File: config.mk
export PLATFORM = ihp-sg13g2
export DESIGN_NAME = sram_arbiter_flat
export DESIGN_NICKNAME = d
export VERILOG_FILES = /design/src/rtl/sram_arbiter_if.sv /design/src/rtl/sram_arbiter.sv /design/src/flat_wrapper.sv
export SDC_FILE = /design/constraint.sdc
export NUM_CORES = 1
export LEC_CHECK = 0
export ABC_CLOCK_PERIOD_IN_PS = 1800
export BUFFER_PORTS_ARGS = -buffer_cell sg13g2_buf_4
export CAP_MARGIN = 5
export CORE_MARGIN = 24
export CORE_UTILIZATION = 49
export CTS_CLUSTER_DIAMETER = 150
export DETAILED_ROUTE_END_ITERATION = 7
export GPL_ROUTABILITY_DRIVEN = 0
export PLACE_DENSITY = 0.95
export SLEW_MARGIN = 20
export SYNTH_ARGS = -nofsm -noshare
export SYNTH_HDL_FRONTEND = slang
export SYNTH_SLANG_ARGS = --single-unit
File: constraint.sdc
create_clock -name clk -period 1.8 [get_ports clk]
set_input_delay 0.09 -clock clk [delete_from_list [all_inputs] [get_ports clk]]
set_output_delay 0.09 -clock clk [all_outputs]
set_load 0.02 [all_outputs]
File: src/rtl/sram_arbiter_if.sv
// Bus bundle between the two CPU masters, the arbiter and the single-port SRAM macro.
// slave = arbiter view, master = CPU view, mem = SRAM macro view.
interface sram_arbiter_if #(
    parameter int ADDR_W = 14,
    parameter int DATA_W = 32
);
    logic              m0_req;
    logic [ADDR_W-1:0] m0_addr;
    logic [3:0]        m0_web;
    logic [DATA_W-1:0] m0_wdata;
    logic              m0_gnt;
    logic              m0_rvalid;
    logic [DATA_W-1:0] m0_rdata;

    logic              m1_req;
    logic [ADDR_W-1:0] m1_addr;
    logic [3:0]        m1_web;
    logic [DATA_W-1:0] m1_wdata;
    logic              m1_gnt;
    logic              m1_rvalid;
    logic [DATA_W-1:0] m1_rdata;

    logic [ADDR_W-1:0] sram_A;
    logic [DATA_W-1:0] sram_DI;
    logic [DATA_W-1:0] sram_DO;
    logic [3:0]        sram_WEB;
    logic              sram_CS;
    logic              sram_OE;

    modport slave (
        input  m0_req, m0_addr, m0_web, m0_wdata,
        input  m1_req, m1_addr, m1_web, m1_wdata,
        input  sram_DO,
        output m0_gnt, m0_rvalid, m0_rdata,
        output m1_gnt, m1_rvalid, m1_rdata,
        output sram_A, sram_DI, sram_WEB, sram_CS, sram_OE
    );

    modport master (
        output m0_req, m0_addr, m0_web, m0_wdata,
        output m1_req, m1_addr, m1_web, m1_wdata,
        input  m0_gnt, m0_rvalid, m0_rdata,
        input  m1_gnt, m1_rvalid, m1_rdata
    );

    modport mem (
        input  sram_A, sram_DI, sram_WEB, sram_CS, sram_OE,
        output sram_DO
    );
endinterface

File: src/rtl/sram_arbiter.sv
// Shares one single-port SRAM between fetch (m0) and load/store (m1) with a registered response.
// Define ARB_RR_EN for round-robin arbitration; default is m1 priority with an m0 starvation guard.
module sram_arbiter #(
    parameter int ADDR_W     = 14,
    parameter int DATA_W     = 32,
    parameter int STARVE_MAX = 4
) (
    input  logic           clk,
    input  logic           rst_n,
    sram_arbiter_if.slave  bus
);
    logic m0_win;
    logic m1_win;
    logic both_req;

    assign both_req = bus.m0_req && bus.m1_req;

`ifdef ARB_RR_EN
    // 0 = m0 was granted most recently, so m1 wins the first contention
    logic last_gnt;

    always_comb begin
        m0_win = 1'b0;
        m1_win = 1'b0;
        if (rst_n) begin
            if (both_req) begin
                m0_win = last_gnt;
                m1_win = !last_gnt;
            end else begin
                m0_win = bus.m0_req;
                m1_win = bus.m1_req;
            end
        end
    end

    always_ff @(posedge clk or negedge rst_n) begin
        if (!rst_n) begin
            last_gnt <= 1'b0;
        end else if (m1_win) begin
            last_gnt <= 1'b1;
        end else if (m0_win) begin
            last_gnt <= 1'b0;
        end
    end
`else
    logic [3:0] starve_cnt;
    logic       starved;

    assign starved = (starve_cnt == 4'(STARVE_MAX));

    always_comb begin
        m0_win = 1'b0;
        m1_win = 1'b0;
        if (rst_n) begin
            if (both_req) begin
                m0_win = starved;
                m1_win = !starved;
            end else begin
                m0_win = bus.m0_req;
                m1_win = bus.m1_req;
            end
        end
    end

    // Counts consecutive cycles m0 waited behind m1; saturates so m0 keeps its forced win
    always_ff @(posedge clk or negedge rst_n) begin
        if (!rst_n) begin
            starve_cnt <= 4'd0;
        end else if (m0_win || !bus.m0_req) begin
            starve_cnt <= 4'd0;
        end else if (m1_win && !starved) begin
            starve_cnt <= starve_cnt + 4'd1;
        end
    end
`endif

    assign bus.m0_gnt = m0_win;
    assign bus.m1_gnt = m1_win;

    always_comb begin
        bus.sram_CS  = 1'b0;
        bus.sram_OE  = 1'b0;
        bus.sram_WEB = 4'hF;
        bus.sram_A   = '0;
        bus.sram_DI  = '0;
        if (m1_win) begin
            bus.sram_CS  = 1'b1;
            bus.sram_OE  = 1'b1;
            bus.sram_WEB = bus.m1_web;
            bus.sram_A   = bus.m1_addr;
            bus.sram_DI  = bus.m1_wdata;
        end else if (m0_win) begin
            bus.sram_CS  = 1'b1;
            bus.sram_OE  = 1'b1;
            bus.sram_WEB = bus.m0_web;
            bus.sram_A   = bus.m0_addr;
            bus.sram_DI  = bus.m0_wdata;
        end
    end

    // Response stage: the macro output already carries the merged word on writes
    always_ff @(posedge clk or negedge rst_n) begin
        if (!rst_n) begin
            bus.m0_rvalid <= 1'b0;
            bus.m1_rvalid <= 1'b0;
            bus.m0_rdata  <= '0;
            bus.m1_rdata  <= '0;
        end else begin
            bus.m0_rvalid <= m0_win;
            bus.m1_rvalid <= m1_win;
            if (m0_win) begin
                bus.m0_rdata <= bus.sram_DO;
            end
            if (m1_win) begin
                bus.m1_rdata <= bus.sram_DO;
            end
        end
    end
endmodule

File: src/flat_wrapper.sv
// flat-port wrapper written by rule: the top's interface ports become plain ports
module sram_arbiter_flat 
#(
    parameter int ADDR_W     = 14,
    parameter int DATA_W     = 32,
    parameter int STARVE_MAX = 4
)
  (clk, rst_n, bus_m0_req, bus_m0_addr, bus_m0_web, bus_m0_wdata, bus_m1_req, bus_m1_addr, bus_m1_web, bus_m1_wdata, bus_sram_DO, bus_m0_gnt, bus_m0_rvalid, bus_m0_rdata, bus_m1_gnt, bus_m1_rvalid, bus_m1_rdata, bus_sram_A, bus_sram_DI, bus_sram_WEB, bus_sram_CS, bus_sram_OE);
  sram_arbiter_if #(.ADDR_W(ADDR_W), .DATA_W(DATA_W)) bus_i ();
  input  logic clk;
  input  logic rst_n;
  input wire logic [$bits(bus_i.m0_req)-1:0] bus_m0_req;
  input wire logic [$bits(bus_i.m0_addr)-1:0] bus_m0_addr;
  input wire logic [$bits(bus_i.m0_web)-1:0] bus_m0_web;
  input wire logic [$bits(bus_i.m0_wdata)-1:0] bus_m0_wdata;
  input wire logic [$bits(bus_i.m1_req)-1:0] bus_m1_req;
  input wire logic [$bits(bus_i.m1_addr)-1:0] bus_m1_addr;
  input wire logic [$bits(bus_i.m1_web)-1:0] bus_m1_web;
  input wire logic [$bits(bus_i.m1_wdata)-1:0] bus_m1_wdata;
  input wire logic [$bits(bus_i.sram_DO)-1:0] bus_sram_DO;
  output wire logic [$bits(bus_i.m0_gnt)-1:0] bus_m0_gnt;
  output wire logic [$bits(bus_i.m0_rvalid)-1:0] bus_m0_rvalid;
  output wire logic [$bits(bus_i.m0_rdata)-1:0] bus_m0_rdata;
  output wire logic [$bits(bus_i.m1_gnt)-1:0] bus_m1_gnt;
  output wire logic [$bits(bus_i.m1_rvalid)-1:0] bus_m1_rvalid;
  output wire logic [$bits(bus_i.m1_rdata)-1:0] bus_m1_rdata;
  output wire logic [$bits(bus_i.sram_A)-1:0] bus_sram_A;
  output wire logic [$bits(bus_i.sram_DI)-1:0] bus_sram_DI;
  output wire logic [$bits(bus_i.sram_WEB)-1:0] bus_sram_WEB;
  output wire logic [$bits(bus_i.sram_CS)-1:0] bus_sram_CS;
  output wire logic [$bits(bus_i.sram_OE)-1:0] bus_sram_OE;
  assign bus_i.m0_req = bus_m0_req;
  assign bus_i.m0_addr = bus_m0_addr;
  assign bus_i.m0_web = bus_m0_web;
  assign bus_i.m0_wdata = bus_m0_wdata;
  assign bus_i.m1_req = bus_m1_req;
  assign bus_i.m1_addr = bus_m1_addr;
  assign bus_i.m1_web = bus_m1_web;
  assign bus_i.m1_wdata = bus_m1_wdata;
  assign bus_i.sram_DO = bus_sram_DO;
  assign bus_m0_gnt = bus_i.m0_gnt;
  assign bus_m0_rvalid = bus_i.m0_rvalid;
  assign bus_m0_rdata = bus_i.m0_rdata;
  assign bus_m1_gnt = bus_i.m1_gnt;
  assign bus_m1_rvalid = bus_i.m1_rvalid;
  assign bus_m1_rdata = bus_i.m1_rdata;
  assign bus_sram_A = bus_i.sram_A;
  assign bus_sram_DI = bus_i.sram_DI;
  assign bus_sram_WEB = bus_i.sram_WEB;
  assign bus_sram_CS = bus_i.sram_CS;
  assign bus_sram_OE = bus_i.sram_OE;
  sram_arbiter #(.ADDR_W(ADDR_W), .DATA_W(DATA_W), .STARVE_MAX(STARVE_MAX)) u_core (.clk(clk), .rst_n(rst_n), .bus(bus_i));
endmodule
## Word level (Yosys, flattened, before mapping)

Index checks and enable logic that the tools add are counted.

- Add/subtract/negate cells: 1
- Equality and inequality tests: 1
- Multiplexer cells: 14
- Reduce and logical (&&, ||, !) cells: 6

Operators by type and width:

| cell | number |
|---|---|
| $mux W32 | 2 |
| $mux W14 | 2 |
| $mux W4 | 4 |
| $mux W1 | 6 |
| $add A4 B1 Y4 const B | 1 |
| $eq A4 B3 Y1 const B | 1 |
| $logic_and A1 B1 Y1 | 2 |
| $logic_not A1 Y1 | 2 |
| $reduce_bool A2 Y1 | 1 |
| $logic_or A1 B1 Y1 | 1 |

- Flip-flop bits (word level): 70
- Input bits: 136
- Output and inout bits: 120
- Word-level logic and storage cells: 27

## Logic depth before layout (Yosys ltp)

Gate-level depths: netlist (run 1).

- Depth after elaboration: 7
- Mapped depth: 8
- Mapped depth without buffers: 4

## Least setup slack after synthesis (run 1)

Ideal clock, no wire load.

- Path kind: register to register
- Start: register u_core.starve_cnt[0]
- End: register, netlist name u_core.bus.m0_rdata[22]
- Data arrival time: 0.960 ns
- Path slack: 0.718 ns
- Cell stages (with the launch flop): 8
- Period minus slack after synthesis: 1.082 ns
- Cell sequence: dfrbpq_1 > or2_1 > o21ai_1 > buf_2 > nor2b_2 > buf_8 > buf_8 > mux2_1

- Longest elaborated chain between the ends: 3

RTL lines:

| what | line | text |
|---|---|---|
| start, declared | sram_arbiter.sv:46 | `logic [3:0] starve_cnt;` |
| start signal, assigned | sram_arbiter.sv:72 | `starve_cnt <= starve_cnt + 4'd1;` |
| $eq A4 B3 Y1 | sram_arbiter.sv:49 | `assign starved = (starve_cnt == 4'(STARVE_MAX));` |
| $mux W1 | sram_arbiter.sv:55 | `if (both_req) begin` |
| $mux W1 | sram_arbiter.sv:54 | `if (rst_n) begin` |
| net bus_m0_gnt | flat_wrapper.sv:21 | `output wire logic [$bits(bus_i.m0_gnt)-1:0] bus_m0_gnt;` |

The timed path passes the listed nets, and every way through them passes these cells.
A chain may end at the register's enable or synchronous reset.

## Final worst setup path (run 1)

- Start: register u_core.starve_cnt[1]
- End: output bus_sram_DI[13]

- Longest elaborated chain between the ends: 5
- Elaborated cells on any way between the ends: 8
- Classes of those cells: eq/ne (1); mux (6); reduce/logical (1)

RTL lines:

| what | line | text |
|---|---|---|
| $eq A4 B3 Y1 * | sram_arbiter.sv:49 |  |
| $mux W1 / $logic_not A1 Y1 (equally long branches) | sram_arbiter.sv:55, sram_arbiter.sv:57 |  |
| $mux W1 (on tied branches) | sram_arbiter.sv:54, sram_arbiter.sv:55 |  |
| $mux W32 / $mux W1 (equally long branches) | sram_arbiter.sv:92, sram_arbiter.sv:54 |  |
| $mux W32 * | sram_arbiter.sv:86 | `if (m1_win) begin` |
| end, declared | flat_wrapper.sv:28 | `output wire logic [$bits(bus_i.sram_DI)-1:0] bus_sram_DI;` |

Every way passes the cells marked *; elsewhere a longest branch is shown, timed or not.

==> results.rst, run 1 <==
.. list-table::
   :header-rows: 1

   * - Metric
     - Value
   * - Via count of the first global-routing pass
     - 4419
   * - Endpoint arrival time on the critical path
     - approximately 1.6 ns
   * - Violated checks
     - fanout limit
   * - Clock buffers created by TritonCTS
     - 17
   * - Cell taking the most area after synthesis
     - dfrbpq_1
   * - Vertical die dimension
     - 164 µm
   * - Total negative slack for setup checks
     - 0 ns
   * - Cells along the critical path
     - or2_1 > o21ai_1 > buf_2 > buf_1 > buf_4 > nand3_1 > a21oi_1 > buf_4
   * - Synth unique cells
     - 22
   * - Final critical-path required period
     - 1.71 ns
   * - PortBufs
     - ~260
   * - Skew-Pair Late Insertion Delay
     - 0.34 ns
   * - Power per cell area
     - 420 nW/µm²
   * - Multi-input combinational cell area
     - 2790 µm²
   * - Share of layout cells above drive strength 1
     - 41.2%
   * - Max cap viols
     - 0
   * - Category of the critical setup timing path
     - flop to output port
   * - GRT Metal2 Usage
     - 33.9%
   * - Fraction of synthesized cell area taken by the top area cell type
     - 51.6%
   * - Inserted tap cell count
     - 0
   * - Combined global-route utilization of all metal layers
     - 14.1%
   * - Antenna Nets Post-Route
     - 0
   * - First-pass GRT wire length
     - 39900 µm
   * - Largest net degree at the start of global routing
     - 17
   * - Transition time at the pin with the least slew margin
     - about 0.34 ns
   * - Antenna diodes
     - 0
   * - CP peak stage delay
     - about 0.21 ns
   * - Std cell rows
     - 30
   * - Combined flip-flop and latch cell area
     - about 3400 µm²
   * - Clock sink count
     - 70
   * - Most used cell, CP
     - buf_4
   * - Setup Viol. Count Final
     - 0
   * - Detailed router's first-iteration violation count
     - 432
   * - Post-route setup slack
     - between 0.09 and 0.1 ns
   * - Critical-path top delay cell
     - dfrbpq_1
   * - Vias post-DR
     - 4415
   * - Relative slew slack
     - 86.4%
   * - Max-fanout violation count
     - 1
   * - Crit path launch type
     - flop
   * - Syn_area_per_cell
     - 18.8 µm²
   * - Remaining routing DRC violations
     - 0
   * - Unrepaired setup endpoints after global routing
     - no
   * - Final Hold Viols
     - 0
   * - Non-filler instance count after layout
     - 699
   * - Critical Path Sink Type
     - output port
   * - Most common cell after layout, fill and taps aside
     - buf_4
   * - Data required time at the worst endpoint
     - approximately 1.7 ns
   * - Netlist area before placement
     - 6650 µm²
   * - Final cell utilization of the core
     - 87.1%
   * - Run status
     - finished, violations left
   * - Post-synthesis net count
     - between 400 and 500
   * - Via count normalized by instance count
     - 6.32
   * - I/O pin cnt
     - about 260
   * - Peak supply drop
     - ~14 mV
   * - Final wirelength
     - 28500 µm
   * - Routing layer with the top usage in global route
     - Metal2
   * - Number of placed instances, taps included
     - 635
   * - Gate Count Post-Synth
     - 354
   * - Clock tree root buffer cell
     - buf_4
   * - Type of the worst min-delay path
     - input port to flop
   * - Number of slew-limit violations in the final report
     - 0
   * - Synth warn
     - 1
   * - Total half-perimeter wirelength after legalization and detailed placement
     - 21200 µm
   * - Fraction of Metal4 tracks used by global routing
     - less than 1%
   * - Number of buffers on the longest clock path
     - 2
   * - Leakage power
     - 260 nW
   * - Number of fill cells in the layout
     - between 300 and 400
   * - Maximum fanout along the worst path
     - 8
   * - Pre-CTS worst setup slack
     - 0.313 ns
   * - Metal3 capacity usage during global routing
     - between 20 and 25%
   * - Global route overflow
     - 0
   * - Total iterations of the first detailed-routing run
     - 5
   * - Area of the die
     - 27000 µm²
   * - Worst setup skew after layout
     - 0.00874 ns
   * - CTS tree
     - done
   * - Core area
     - 13200 µm²
   * - Largest cells by area after synthesis
     - dfrbpq_1 (52%), mux2_1 (17%), nand3_1 (13%), a21oi_1 (6.3%), buf_1 (3.1%)
   * - Number of nets in the final layout
     - 827
   * - Relative area change from synthesis to final layout
     - 72.6%
   * - Initial core utilization
     - 50.5%
   * - Width of the die
     - approximately 160 µm
   * - Clock-pin slew of the registers on the worst-case setup and hold paths
     - roughly 0.030 ns
   * - Top achievable clock speed
     - 586 MHz
   * - FF+latch count, synth
     - 70
   * - Antenna violations before repair
     - 0
   * - Tightest hold margin
     - 0.0668 ns
   * - Drt wl/cell
     - 40.8 µm
   * - Final Cycle Share
     - 94.9%
   * - Most used cells in the layout excluding fill and tap cells
     - buf_4 (259), nand3_1 (95), dfrbpq_1 (69)
   * - Post-synthesis sequential area ratio
     - 51.6%
   * - Depth of the CTS H-tree
     - 4
final timing paths:
path / from / depth (start not counted) / slack, ns / to
min in group asynchronous: rst_n / 2 / 0.13 / u_core.bus.m1_rdata[9]
setup reg to reg: u_core.starve_cnt[1] / 5 / 0.37 / u_core.bus.m1_rdata[12]
hold / removal: rst_n / 4 / 0.07 / u_core.starve_cnt[0]
hold reg to reg: u_core.bus.m1_rdata[14] / 1 / 0.32 / u_core.bus.m1_rdata[14]
setup / recovery: u_core.starve_cnt[1] / 8 / 0.09 / bus_sram_DI[13]
max in group asynchronous: rst_n / 5 / 0.79 / u_core.bus.m0_rdata[15]
timing repair:
action | CTS | global route
pin swaps | 0 | 1
hold buffers | 34 | 0
setup buffers | 0 | 3
gates cloned | 0 | 0
hold endpoints to repair | 65 | 0
resized for setup | 3 | 12
endpoints found under the setup margin | 12 | 25
where the power goes:
part / internal (W) / switching [W]
logic: 0.000628 / 0.000522
clock network: 0.000686 / 0.000485
registers: 0.00237 / 0.000121
total: 0.00369 / 0.00113
cell usage after synthesis:
master and instances:
mux2_1 64, buf_8 7, buf_4 1, buf_1 28, a21o_1 1, a22oi_1 5
dfrbpq_1 70, a21oi_1 46, inv_2 1, xor2_1 2, inv_1 3, or3_1 1
nand2b_1 6, nand2_1 2, nor2b_2 1, nand3_1 95, nand4_1 1, nor2_1 7
buf_2 3, o21ai_1 4, or2_1 2, nor2b_1 4
state kept, by name (all words and copies together), names as in the netlist:
register and cells:
u_core.starve_cnt 4, u_core.bus.m1_rdata 32, u_core.bus.m0_rdata 32, u_core.bus.m0_rvalid 1, u_core.bus.m1_rvalid 1
cells by family after synthesis:
logic type      synth area share (%)
compound gates                  7.83
mux                             17.5
simple gates                    16.1
flops                           51.6
xor+xnor                       0.437
buf+inv                         6.52
critical path: cells and delay by family (launching register included):
family / cells / cell delay (ns)
AOI/OAI and AO/OA: 2 / 0.26
buffers and inverters: 4 / 0.56
DFF: 1 / 0.21
and+or+nand+nor: 2 / 0.24
per-stage QoR:
step,instance area (µm²),total power [W]
2_1_floorplan,6650,0.00288
3_3_place_gp,10400,0.00350
5_1_grt,11500,0.00496
3_5_place_dp,10400,0.00355
6_report,11500,0.00482
4_1_cts,11400,0.00474
layer usage:
metal	wire length [µm]	vias up
Metal2	13400	2145
Metal5	46	-
Metal4	1440	6
Metal1	-	2013
Metal3	13600	251
final cells by class:
type | count | area share (%)
clock buffers | 17 | 3.42
clock inverters | 10 | 0.474
inverters | 4 | 0.206
multi-input cells | 241 | 24.3
flip-flops and latches | 70 | 29.9
repair buffers | 357 | 41.7
No activity file was read; power rests on OpenSTA's default activity.
==> inputs of run 2 (changes only) <==
--- a/config.mk
+++ b/config.mk
@@ -8,8 +8,10 @@
 export ABC_CLOCK_PERIOD_IN_PS = 1800
 export BUFFER_PORTS_ARGS = -buffer_cell sg13g2_buf_4
 export CAP_MARGIN = 5
+export CELL_PAD_IN_SITES_DETAIL_PLACEMENT = 1
+export CELL_PAD_IN_SITES_GLOBAL_PLACEMENT = 1
 export CORE_MARGIN = 24
-export CORE_UTILIZATION = 49
+export CORE_UTILIZATION = 36
 export CTS_CLUSTER_DIAMETER = 150
 export DETAILED_ROUTE_END_ITERATION = 7
 export GPL_ROUTABILITY_DRIVEN = 0
==> results.rst, run 2 (same netlist as run 1, synthesis figures left out) <==
.. list-table::
   :header-rows: 1

   * - Metric
     - Value
   * - Run status
     - finished, violations left
   * - Violated checks
     - fanout limit
   * - Clock tree root buffer cell
     - buf_4
   * - Number of fill cells in the layout
     - 1125 (+230%)
   * - Drt wl/cell
     - 42.6 µm (+4.4%)
   * - Combined flip-flop and latch cell area
     - 3430 µm² (about the same)
   * - Type of the worst min-delay path
     - flop to flop
   * - Remaining routing DRC violations
     - 0 (unchanged)
   * - CP Launch Point
     - u_core.starve_cnt[0]
   * - First-pass GRT wire length
     - 41000 µm (+2.8%)
   * - Relative slew slack
     - 88.8% (+2.4 points)
   * - Critical Path Sink Type
     - output port
   * - Antenna Nets Post-Route
     - 0 (unchanged)
   * - Most common cell after layout, fill and taps aside
     - buf_4
   * - Clock sink count
     - 70 (unchanged)
   * - Inserted tap cell count
     - 0 (unchanged)
   * - Std cell rows
     - 35 (+17%)
   * - Internal
     - 0.00369 W (about the same)
   * - Clock network fraction of total power
     - 24.3% (about the same)
   * - Maximum fanout along the worst path
     - 8 (unchanged)
   * - Tightest hold margin
     - 0.324 ns (+0.257 ns)
   * - Setup Viol. Count Final
     - 0 (unchanged)
   * - Fraction of Metal4 tracks used by global routing
     - 0.413% (-0.28 points)
   * - Relative area change from synthesis to final layout
     - 72.0%
   * - Number of slew-limit violations in the final report
     - 0 (unchanged)
   * - Antenna diodes
     - 0 (unchanged)
   * - Global route overflow
     - 0 (unchanged)
   * - Multi-input combinational cell area
     - 2790 µm² (unchanged)
   * - Initial core utilization
     - 37.0% (-13 points)
   * - Final wirelength
     - 29500 µm (+3.4%)
   * - Endpoint arrival time on the critical path
     - 1.59 ns (-0.03 ns)
   * - Combined global-route utilization of all metal layers
     - 11.6% (-2.5 points)
   * - Max cap viols
     - 0 (unchanged)
   * - Worst flop-to-flop path startpoint
     - u_core.starve_cnt[0]
   * - Crit path launch type
     - flop
   * - Final Hold Viols
     - 0 (unchanged)
   * - Total negative slack for setup checks
     - 0 ns (unchanged)
   * - Number of placed instances, taps included
     - 628 (-1.1%)
   * - Area of the die
     - 33800 µm² (+25%)
   * - Logic pwr share
     - 24.1% (+0.2 points)
   * - Total iterations of the first detailed-routing run
     - 6 (+1)
   * - Total half-perimeter wirelength after legalization and detailed placement
     - 22800 µm (+7.7%)
   * - Routing layer with the top usage in global route
     - Metal2
   * - Non-filler instance count after layout
     - 692 (-1.0%)
   * - Number of buffers on the longest clock path
     - 2 (unchanged)
   * - Number of nets in the final layout
     - 820 (-0.85%)
   * - Unrepaired setup endpoints after global routing
     - no
   * - Net switching power
     - 0.00114 W (+1.1%)
   * - Data required time at the worst endpoint
     - 1.71 ns (about the same)
   * - Leakage power
     - 452 nW (+74%)
   * - Antenna violations before repair
     - 0 (unchanged)
   * - Transition time at the pin with the least slew margin
     - 0.280 ns (-0.0609 ns)
   * - Skew-Pair Late Insertion Delay
     - 0.34 ns (about the same)
   * - Sw frac
     - 23.6% (+0.20 points)
   * - Most used cells in the layout excluding fill and tap cells
     - buf_4 (258), nand3_1 (95), dfrbpq_1 (68)
   * - Width of the die
     - 184 µm (+12%)
   * - Max-fanout violation count
     - 1 (unchanged)
   * - Peak supply drop
     - 6.94 mV (-51%)
   * - Clock-pin slew of the registers on the worst-case setup and hold paths
     - 0.04 ns (about the same)
   * - Category of the critical setup timing path
     - flop to output port
   * - Vias post-DR
     - 4163 (-5.7%)
   * - Metal3 capacity usage during global routing
     - 17.6% (-5.4 points)
   * - I/O pin cnt
     - 256 (unchanged)
   * - Largest net degree at the start of global routing
     - 17 (unchanged)
   * - PortBufs
     - 255 (unchanged)
   * - Depth of the CTS H-tree
     - 4 (unchanged)
   * - Worst Hold Launch
     - u_core.bus.m1_rdata[11]
   * - Detailed router's first-iteration violation count
     - 274 (-37%)
   * - Top achievable clock speed
     - 595 MHz (+1.6%)
   * - Share of total power in sequential cells
     - 51.6% (-0.2 points)
   * - Top Registers
     - u_core.bus.m0_rdata (32), u_core.bus.m1_rdata (32), u_core.starve_cnt (4)
   * - Worst setup skew after layout
     - 0.00792 ns (-0.000821 ns)
   * - Final Cycle Share
     - 93.3% (-1.5 points)
   * - GRT Metal2 Usage
     - 29.7% (-4.2 points)
   * - Power per cell area
     - 422 nW/µm² (+0.64%)
   * - Via count normalized by instance count
     - 6.02 (-4.8%)
   * - Share of layout cells above drive strength 1
     - 41.9% (+0.71 points)
   * - Final critical-path required period
     - 1.68 ns (-0.0274 ns)
   * - Vertical die dimension
     - 184 µm (+12%)
   * - Core area
     - 18000 µm² (+36%)
   * - CTS tree
     - done
   * - Clock buffers created by TritonCTS
     - 17 (unchanged)
   * - Via count of the first global-routing pass
     - 4409 (-0.23%)
run 2: cell types whose count changed in the layout (fill, tap and decap cells not counted), sizes merged:
cell | previous run | this run
buf | 340 | 332
dlygate4sd3 | 34 | 35
run 2: timing repair:
| item | 4_1_cts | 5_1_grt |
|---|---|---|
| setup endpoints to repair | 22 | 24 |
| setup buffers | 2 | 0 |
| pin swaps | 1 | 0 |
| hold buffers | 35 | 0 |
| endpoints found under the hold margin | 68 | 0 |
| gates cloned | 0 | 0 |
| resized for setup | 3 | 11 |
run 2: cell type report:
type	count	area share (%)
inverters	4	0.206
multi-input cells	241	24.4
flip-flops and latches	70	30.0
clock inverters	10	0.476
clock buffers	17	3.43
repair buffers	350	41.5
run 2: through the flow:
stage | utilization (%) | instance area [µm²] | setup slack (ns) | power (W)
after floorplan | - | 6650 | 0.718 | 0.00288
after CTS | 63.5 | 11400 | 0.0169 | 0.00477
after global placement | 57.7 | 10400 | 0.357 | 0.00351
after global routing | 63.6 | 11400 | 0.0256 | 0.00497
final | 63.6 | 11400 | 0.120 | 0.00483
after detailed placement | 57.7 | 10400 | 0.180 | 0.00357
run 2: final timing paths:
kind | slack [ns] | depth (start not counted) | end
setup / recovery | 0.12 | 8 | bus_sram_DI[9]
hold / removal | 0.32 | 1 | u_core.bus.m1_rdata[11]
setup reg to reg | 0.27 | 7 | u_core.bus.m0_rdata[3]
hold reg to reg | 0.32 | 1 | u_core.bus.m1_rdata[11]
max in group asynchronous | 0.65 | 5 | u_core.bus.m1_rdata[9]
min in group asynchronous | 0.36 | 2 | u_core.bus.m0_rdata[20]
run 2: per-layer routing:
| layer | part of all wire, % | routed length, µm | up-vias |
|---|---|---|---|
| Metal1 | - | - | 1996 |
| Metal2 | 54 | 15900 | 2097 |
| Metal3 | 44 | 13000 | 70 |
| Metal4 | 1.9 | 563 | 0 |
| Metal5 | 0 | 0 | - |
run 2: power groups by stage:
stage	sequential, W	clock (W)	combinational (W)
finish	0.00249	0.00117	0.00116
global route	0.00251	0.00124	0.00122
CTS	0.00248	0.00114	0.00115
detailed placement	0.00249	0	0.00108
global placement	0.00247	0	0.00104
floorplan	0.00259	0	0.000292
run 2: worst max-delay path: stages, from the launching register on:
cell and delay [ns]:
dfrbpq_2 0.21, or2_1 0.13, o21ai_1 0.11, buf_1 0.14, buf_2 0.14, buf_4 0.14, nand3_1 0.11, a21oi_1 0.14
buf_4 0.14
==> inputs of run 3 (changes only) <==
--- a/config.mk
+++ b/config.mk
@@ -10,13 +10,13 @@
 export CAP_MARGIN = 5
 export CELL_PAD_IN_SITES_DETAIL_PLACEMENT = 1
 export CELL_PAD_IN_SITES_GLOBAL_PLACEMENT = 1
+export CORE_ASPECT_RATIO = 0.9
 export CORE_MARGIN = 24
 export CORE_UTILIZATION = 36
 export CTS_CLUSTER_DIAMETER = 150
 export DETAILED_ROUTE_END_ITERATION = 7
 export GPL_ROUTABILITY_DRIVEN = 0
 export PLACE_DENSITY = 0.95
-export SLEW_MARGIN = 20
 export SYNTH_ARGS = -nofsm -noshare
 export SYNTH_HDL_FRONTEND = slang
 export SYNTH_SLANG_ARGS = --single-unit
==> results.rst, run 3 (same netlist as run 1, synthesis figures left out) <==
.. list-table::
   :header-rows: 1

   * - Metric
     - Value
   * - Run status
     - finished, violations left
   * - Violated checks
     - fanout limit
   * - Category of the critical setup timing path
     - flop to output port
   * - Area of the die
     - 33800 µm² (about the same)
   * - Endpoint arrival time on the critical path
     - 1.59 ns (about the same)
   * - Internal
     - 0.00435 W (+18%)
   * - Sw frac
     - 22.4% (-1.3 points)
   * - Max-fanout violation count
     - 1 (unchanged)
   * - Hold Path Depth
     - 3 (+2)
   * - Std cell rows
     - 33 (-5.7%)
   * - Top Registers
     - u_core.bus.m0_rdata (32), u_core.bus.m1_rdata (32), u_core.starve_cnt (4)
   * - Total negative slack for setup checks
     - 0 ns (unchanged)
   * - Leakage power
     - 438 nW (-3.1%)
   * - Most common cell after layout, fill and taps aside
     - buf_4
   * - Tightest hold margin
     - 0.0476 ns (-0.276 ns)
   * - Vertical die dimension
     - 177 µm (-3.8%)
   * - Clock network fraction of total power
     - 35.0% (+11 points)
   * - Final Cycle Share
     - 93.1% (-0.19 points)
   * - Depth of the CTS H-tree
     - 4 (unchanged)
   * - Combined flip-flop and latch cell area
     - 3430 µm² (-0.11%)
   * - Power per cell area
     - 475 nW/µm² (+12%)
   * - Drt wl/cell
     - 43.0 µm (+0.93%)
   * - Number of buffers on the longest clock path
     - 2 (unchanged)
   * - Overall power after layout
     - 0.00560 W (+16%)
   * - Placed cell areas
     - 10400 µm² (+0.37%)
   * - Amount of wire on Metal3 after detailed routing
     - 9760 µm (-25%)
   * - Width of the die
     - 191 µm (+4.0%)
   * - Crit path launch type
     - flop
   * - Detailed router's first-iteration violation count
     - 319 (+16%)
   * - Share of layout cells above drive strength 1
     - 42.4% (+0.46 points)
   * - Setup Viol. Count Final
     - 0 (unchanged)
   * - Relative area change from synthesis to final layout
     - 77.3%
   * - Skew-Pair Late Insertion Delay
     - 0.30 ns (-0.04 ns)
   * - Final cell utilization of the core
     - 66.1% (+2.5 points)
   * - Final Hold Viols
     - 0 (unchanged)
   * - Vias post-DR
     - 4260 (+2.3%)
   * - Peak supply drop
     - 5.59 mV (-19%)
   * - Number of slew-limit violations in the final report
     - 0 (unchanged)
   * - Net switching power
     - 0.00125 W (+9.8%)
   * - Data required time at the worst endpoint
     - 1.71 ns (about the same)
   * - Global route overflow
     - 0 (unchanged)
   * - Clock tree root buffer cell
     - buf_8
   * - Type of the worst min-delay path
     - input port to flop
   * - Most used cells in the layout excluding fill and tap cells
     - buf_4 (257), nand3_1 (95), dfrbpq_1 (70)
   * - Worst setup skew after layout
     - 0.0109 ns (+0.00299 ns)
   * - Sink of the worst hold path
     - u_core.starve_cnt[1]
   * - Number of nets in the final layout
     - 822 (+0.24%)
   * - Antenna Nets Post-Route
     - 0 (unchanged)
   * - Transition time at the pin with the least slew margin
     - 0.263 ns (-0.0176 ns)
   * - Maximum fanout along the worst path
     - 8 (unchanged)
   * - Initial core utilization
     - 37.2% (+0.27 points)
   * - Routed wl Metal4
     - 1860 µm (+230%)
   * - Clock buffers created by TritonCTS
     - 17 (unchanged)
   * - Logic pwr share
     - 20.5% (-3.6 points)
   * - Relative slew slack
     - 89.5% (+0.70 points)
   * - Inserted tap cell count
     - 0 (unchanged)
   * - Worst reg2reg path depth
     - 7 (unchanged)
   * - Combined global-route utilization of all metal layers
     - 11.8% (+0.24 points)
   * - CTS tree
     - done
   * - Antenna diodes
     - 0 (unchanged)
   * - First-pass GRT wire length
     - 42000 µm (+2.5%)
   * - Remaining routing DRC violations
     - 0 (unchanged)
   * - Via count of the first global-routing pass
     - 4491 (+1.9%)
   * - I/O pin cnt
     - 256 (unchanged)
   * - Final critical-path required period
     - 1.68 ns (-0.00349 ns)
   * - Critical Path Sink Type
     - output port
   * - PortBufs
     - 255 (unchanged)
   * - Final wirelength
     - 29800 µm (+1.2%)
   * - Multi-input combinational cell area
     - 2790 µm² (+0.13%)
   * - R2r endpoint
     - u_core.bus.m1_rdata[17]
   * - Top achievable clock speed
     - 596 MHz (+0.21%)
   * - Worst Hold Launch
     - bus_m0_req
   * - Total iterations of the first detailed-routing run
     - 4 (-2)
   * - Worst flop-to-flop path startpoint
     - u_core.starve_cnt[0]
   * - Antenna violations before repair
     - 0 (unchanged)
   * - Unrepaired setup endpoints after global routing
     - yes
   * - Metal2 Wirelength
     - 18200 µm (+15%)
   * - Via count normalized by instance count
     - 6.14 (+2.0%)
   * - Worst R2R Setup Slack
     - 0.33 ns (+0.06 ns)
   * - Share of total power in sequential cells
     - 44.5% (-7.1 points)
   * - Total half-perimeter wirelength after legalization and detailed placement
     - 22400 µm (-2.2%)
   * - Number of fill cells in the layout
     - 1067 (-5.2%)
   * - Clock-pin slew of the registers on the worst-case setup and hold paths
     - 0.03 ns (about the same)
   * - Largest net degree at the start of global routing
     - 17 (unchanged)
   * - Core area
     - 17800 µm² (-0.72%)
   * - Fin area
     - 11800 µm² (+3.1%)
   * - Clock sink count
     - 70 (unchanged)
   * - Max cap viols
     - 0 (unchanged)
==> run 3: cell count changes in the layout (fill, tap and decap cells not counted), sizes merged <==
cell         previous run  this run
buf                   332       337
dlygate4sd3            35        32
==> run 3: timing repair <==
action,4_1_cts,5_1_grt
hold buffers,32,0
endpoints found under the setup margin,9,33
setup buffers,1,2
gates resized for setup,0,13
pin swaps,1,1
hold endpoints to repair,52,0
==> run 3: how the worst max path moves through the flow <==
stage                     cells past startpoint                  from                      end  slack (ns)
after floorplan                               7  u_core.starve_cnt[0]  u_core.bus.m0_rdata[22]        0.72
after detailed placement                      8  u_core.starve_cnt[0]          bus_sram_DI[21]        0.27
after global routing                          8  u_core.starve_cnt[0]          bus_sram_DI[24]      -0.002
after global placement                        6  u_core.starve_cnt[0]  u_core.bus.m1_rdata[12]        0.39
final                                         8  u_core.starve_cnt[0]          bus_sram_DI[24]        0.12
after CTS                                     8  u_core.starve_cnt[0]          bus_sram_DI[24]        0.04
==> run 3: layout make-up <==
type	instances	share of cell area, %
sequential	70	29.1
inverter	4	0.200
timing repair buffer	352	40.2
multi-input combinational	241	23.7
clock inverter	10	0.462
clock buffer	17	6.36
==> run 3: power groups by stage <==
stage	clock, W	sequential (W)	combinational (W)
floorplan	0	0.00259	0.000292
global placement	0	0.00248	0.00104
detailed placement	0	0.00249	0.00107
CTS	0.00192	0.00248	0.00113
global route	0.00204	0.00251	0.00121
finish	0.00196	0.00249	0.00115
==> run 3: metrics by stage <==
stage / setup WS [ns] / cells
final: 0.123 / 694
after CTS: 0.0366 / 692
after global placement: 0.386 / 632
after global routing: -0.00218 / 694
after detailed placement: 0.265 / 632
after floorplan: 0.718 / 354
==> run 3: metal layers <==
layer | vias to the layer above | track usage [%] | share of wire (%)
Metal5 | - | 0 | 0
Metal4 | 0 | 1.19 | 6.3
Metal3 | 148 | 13.7 | 33
Metal2 | 2116 | 35.0 | 61
Metal1 | 1996 | - | -
==> run 3: critical path, cell delays in order (launching register included) <==
cell,delay (ns)
dfrbpq_1,0.24
or2_1,0.12
or3_1,0.14
buf_1,0.13
buf_2,0.13
buf_2,0.13
nand3_1,0.11
a21oi_1,0.14
buf_4,0.15
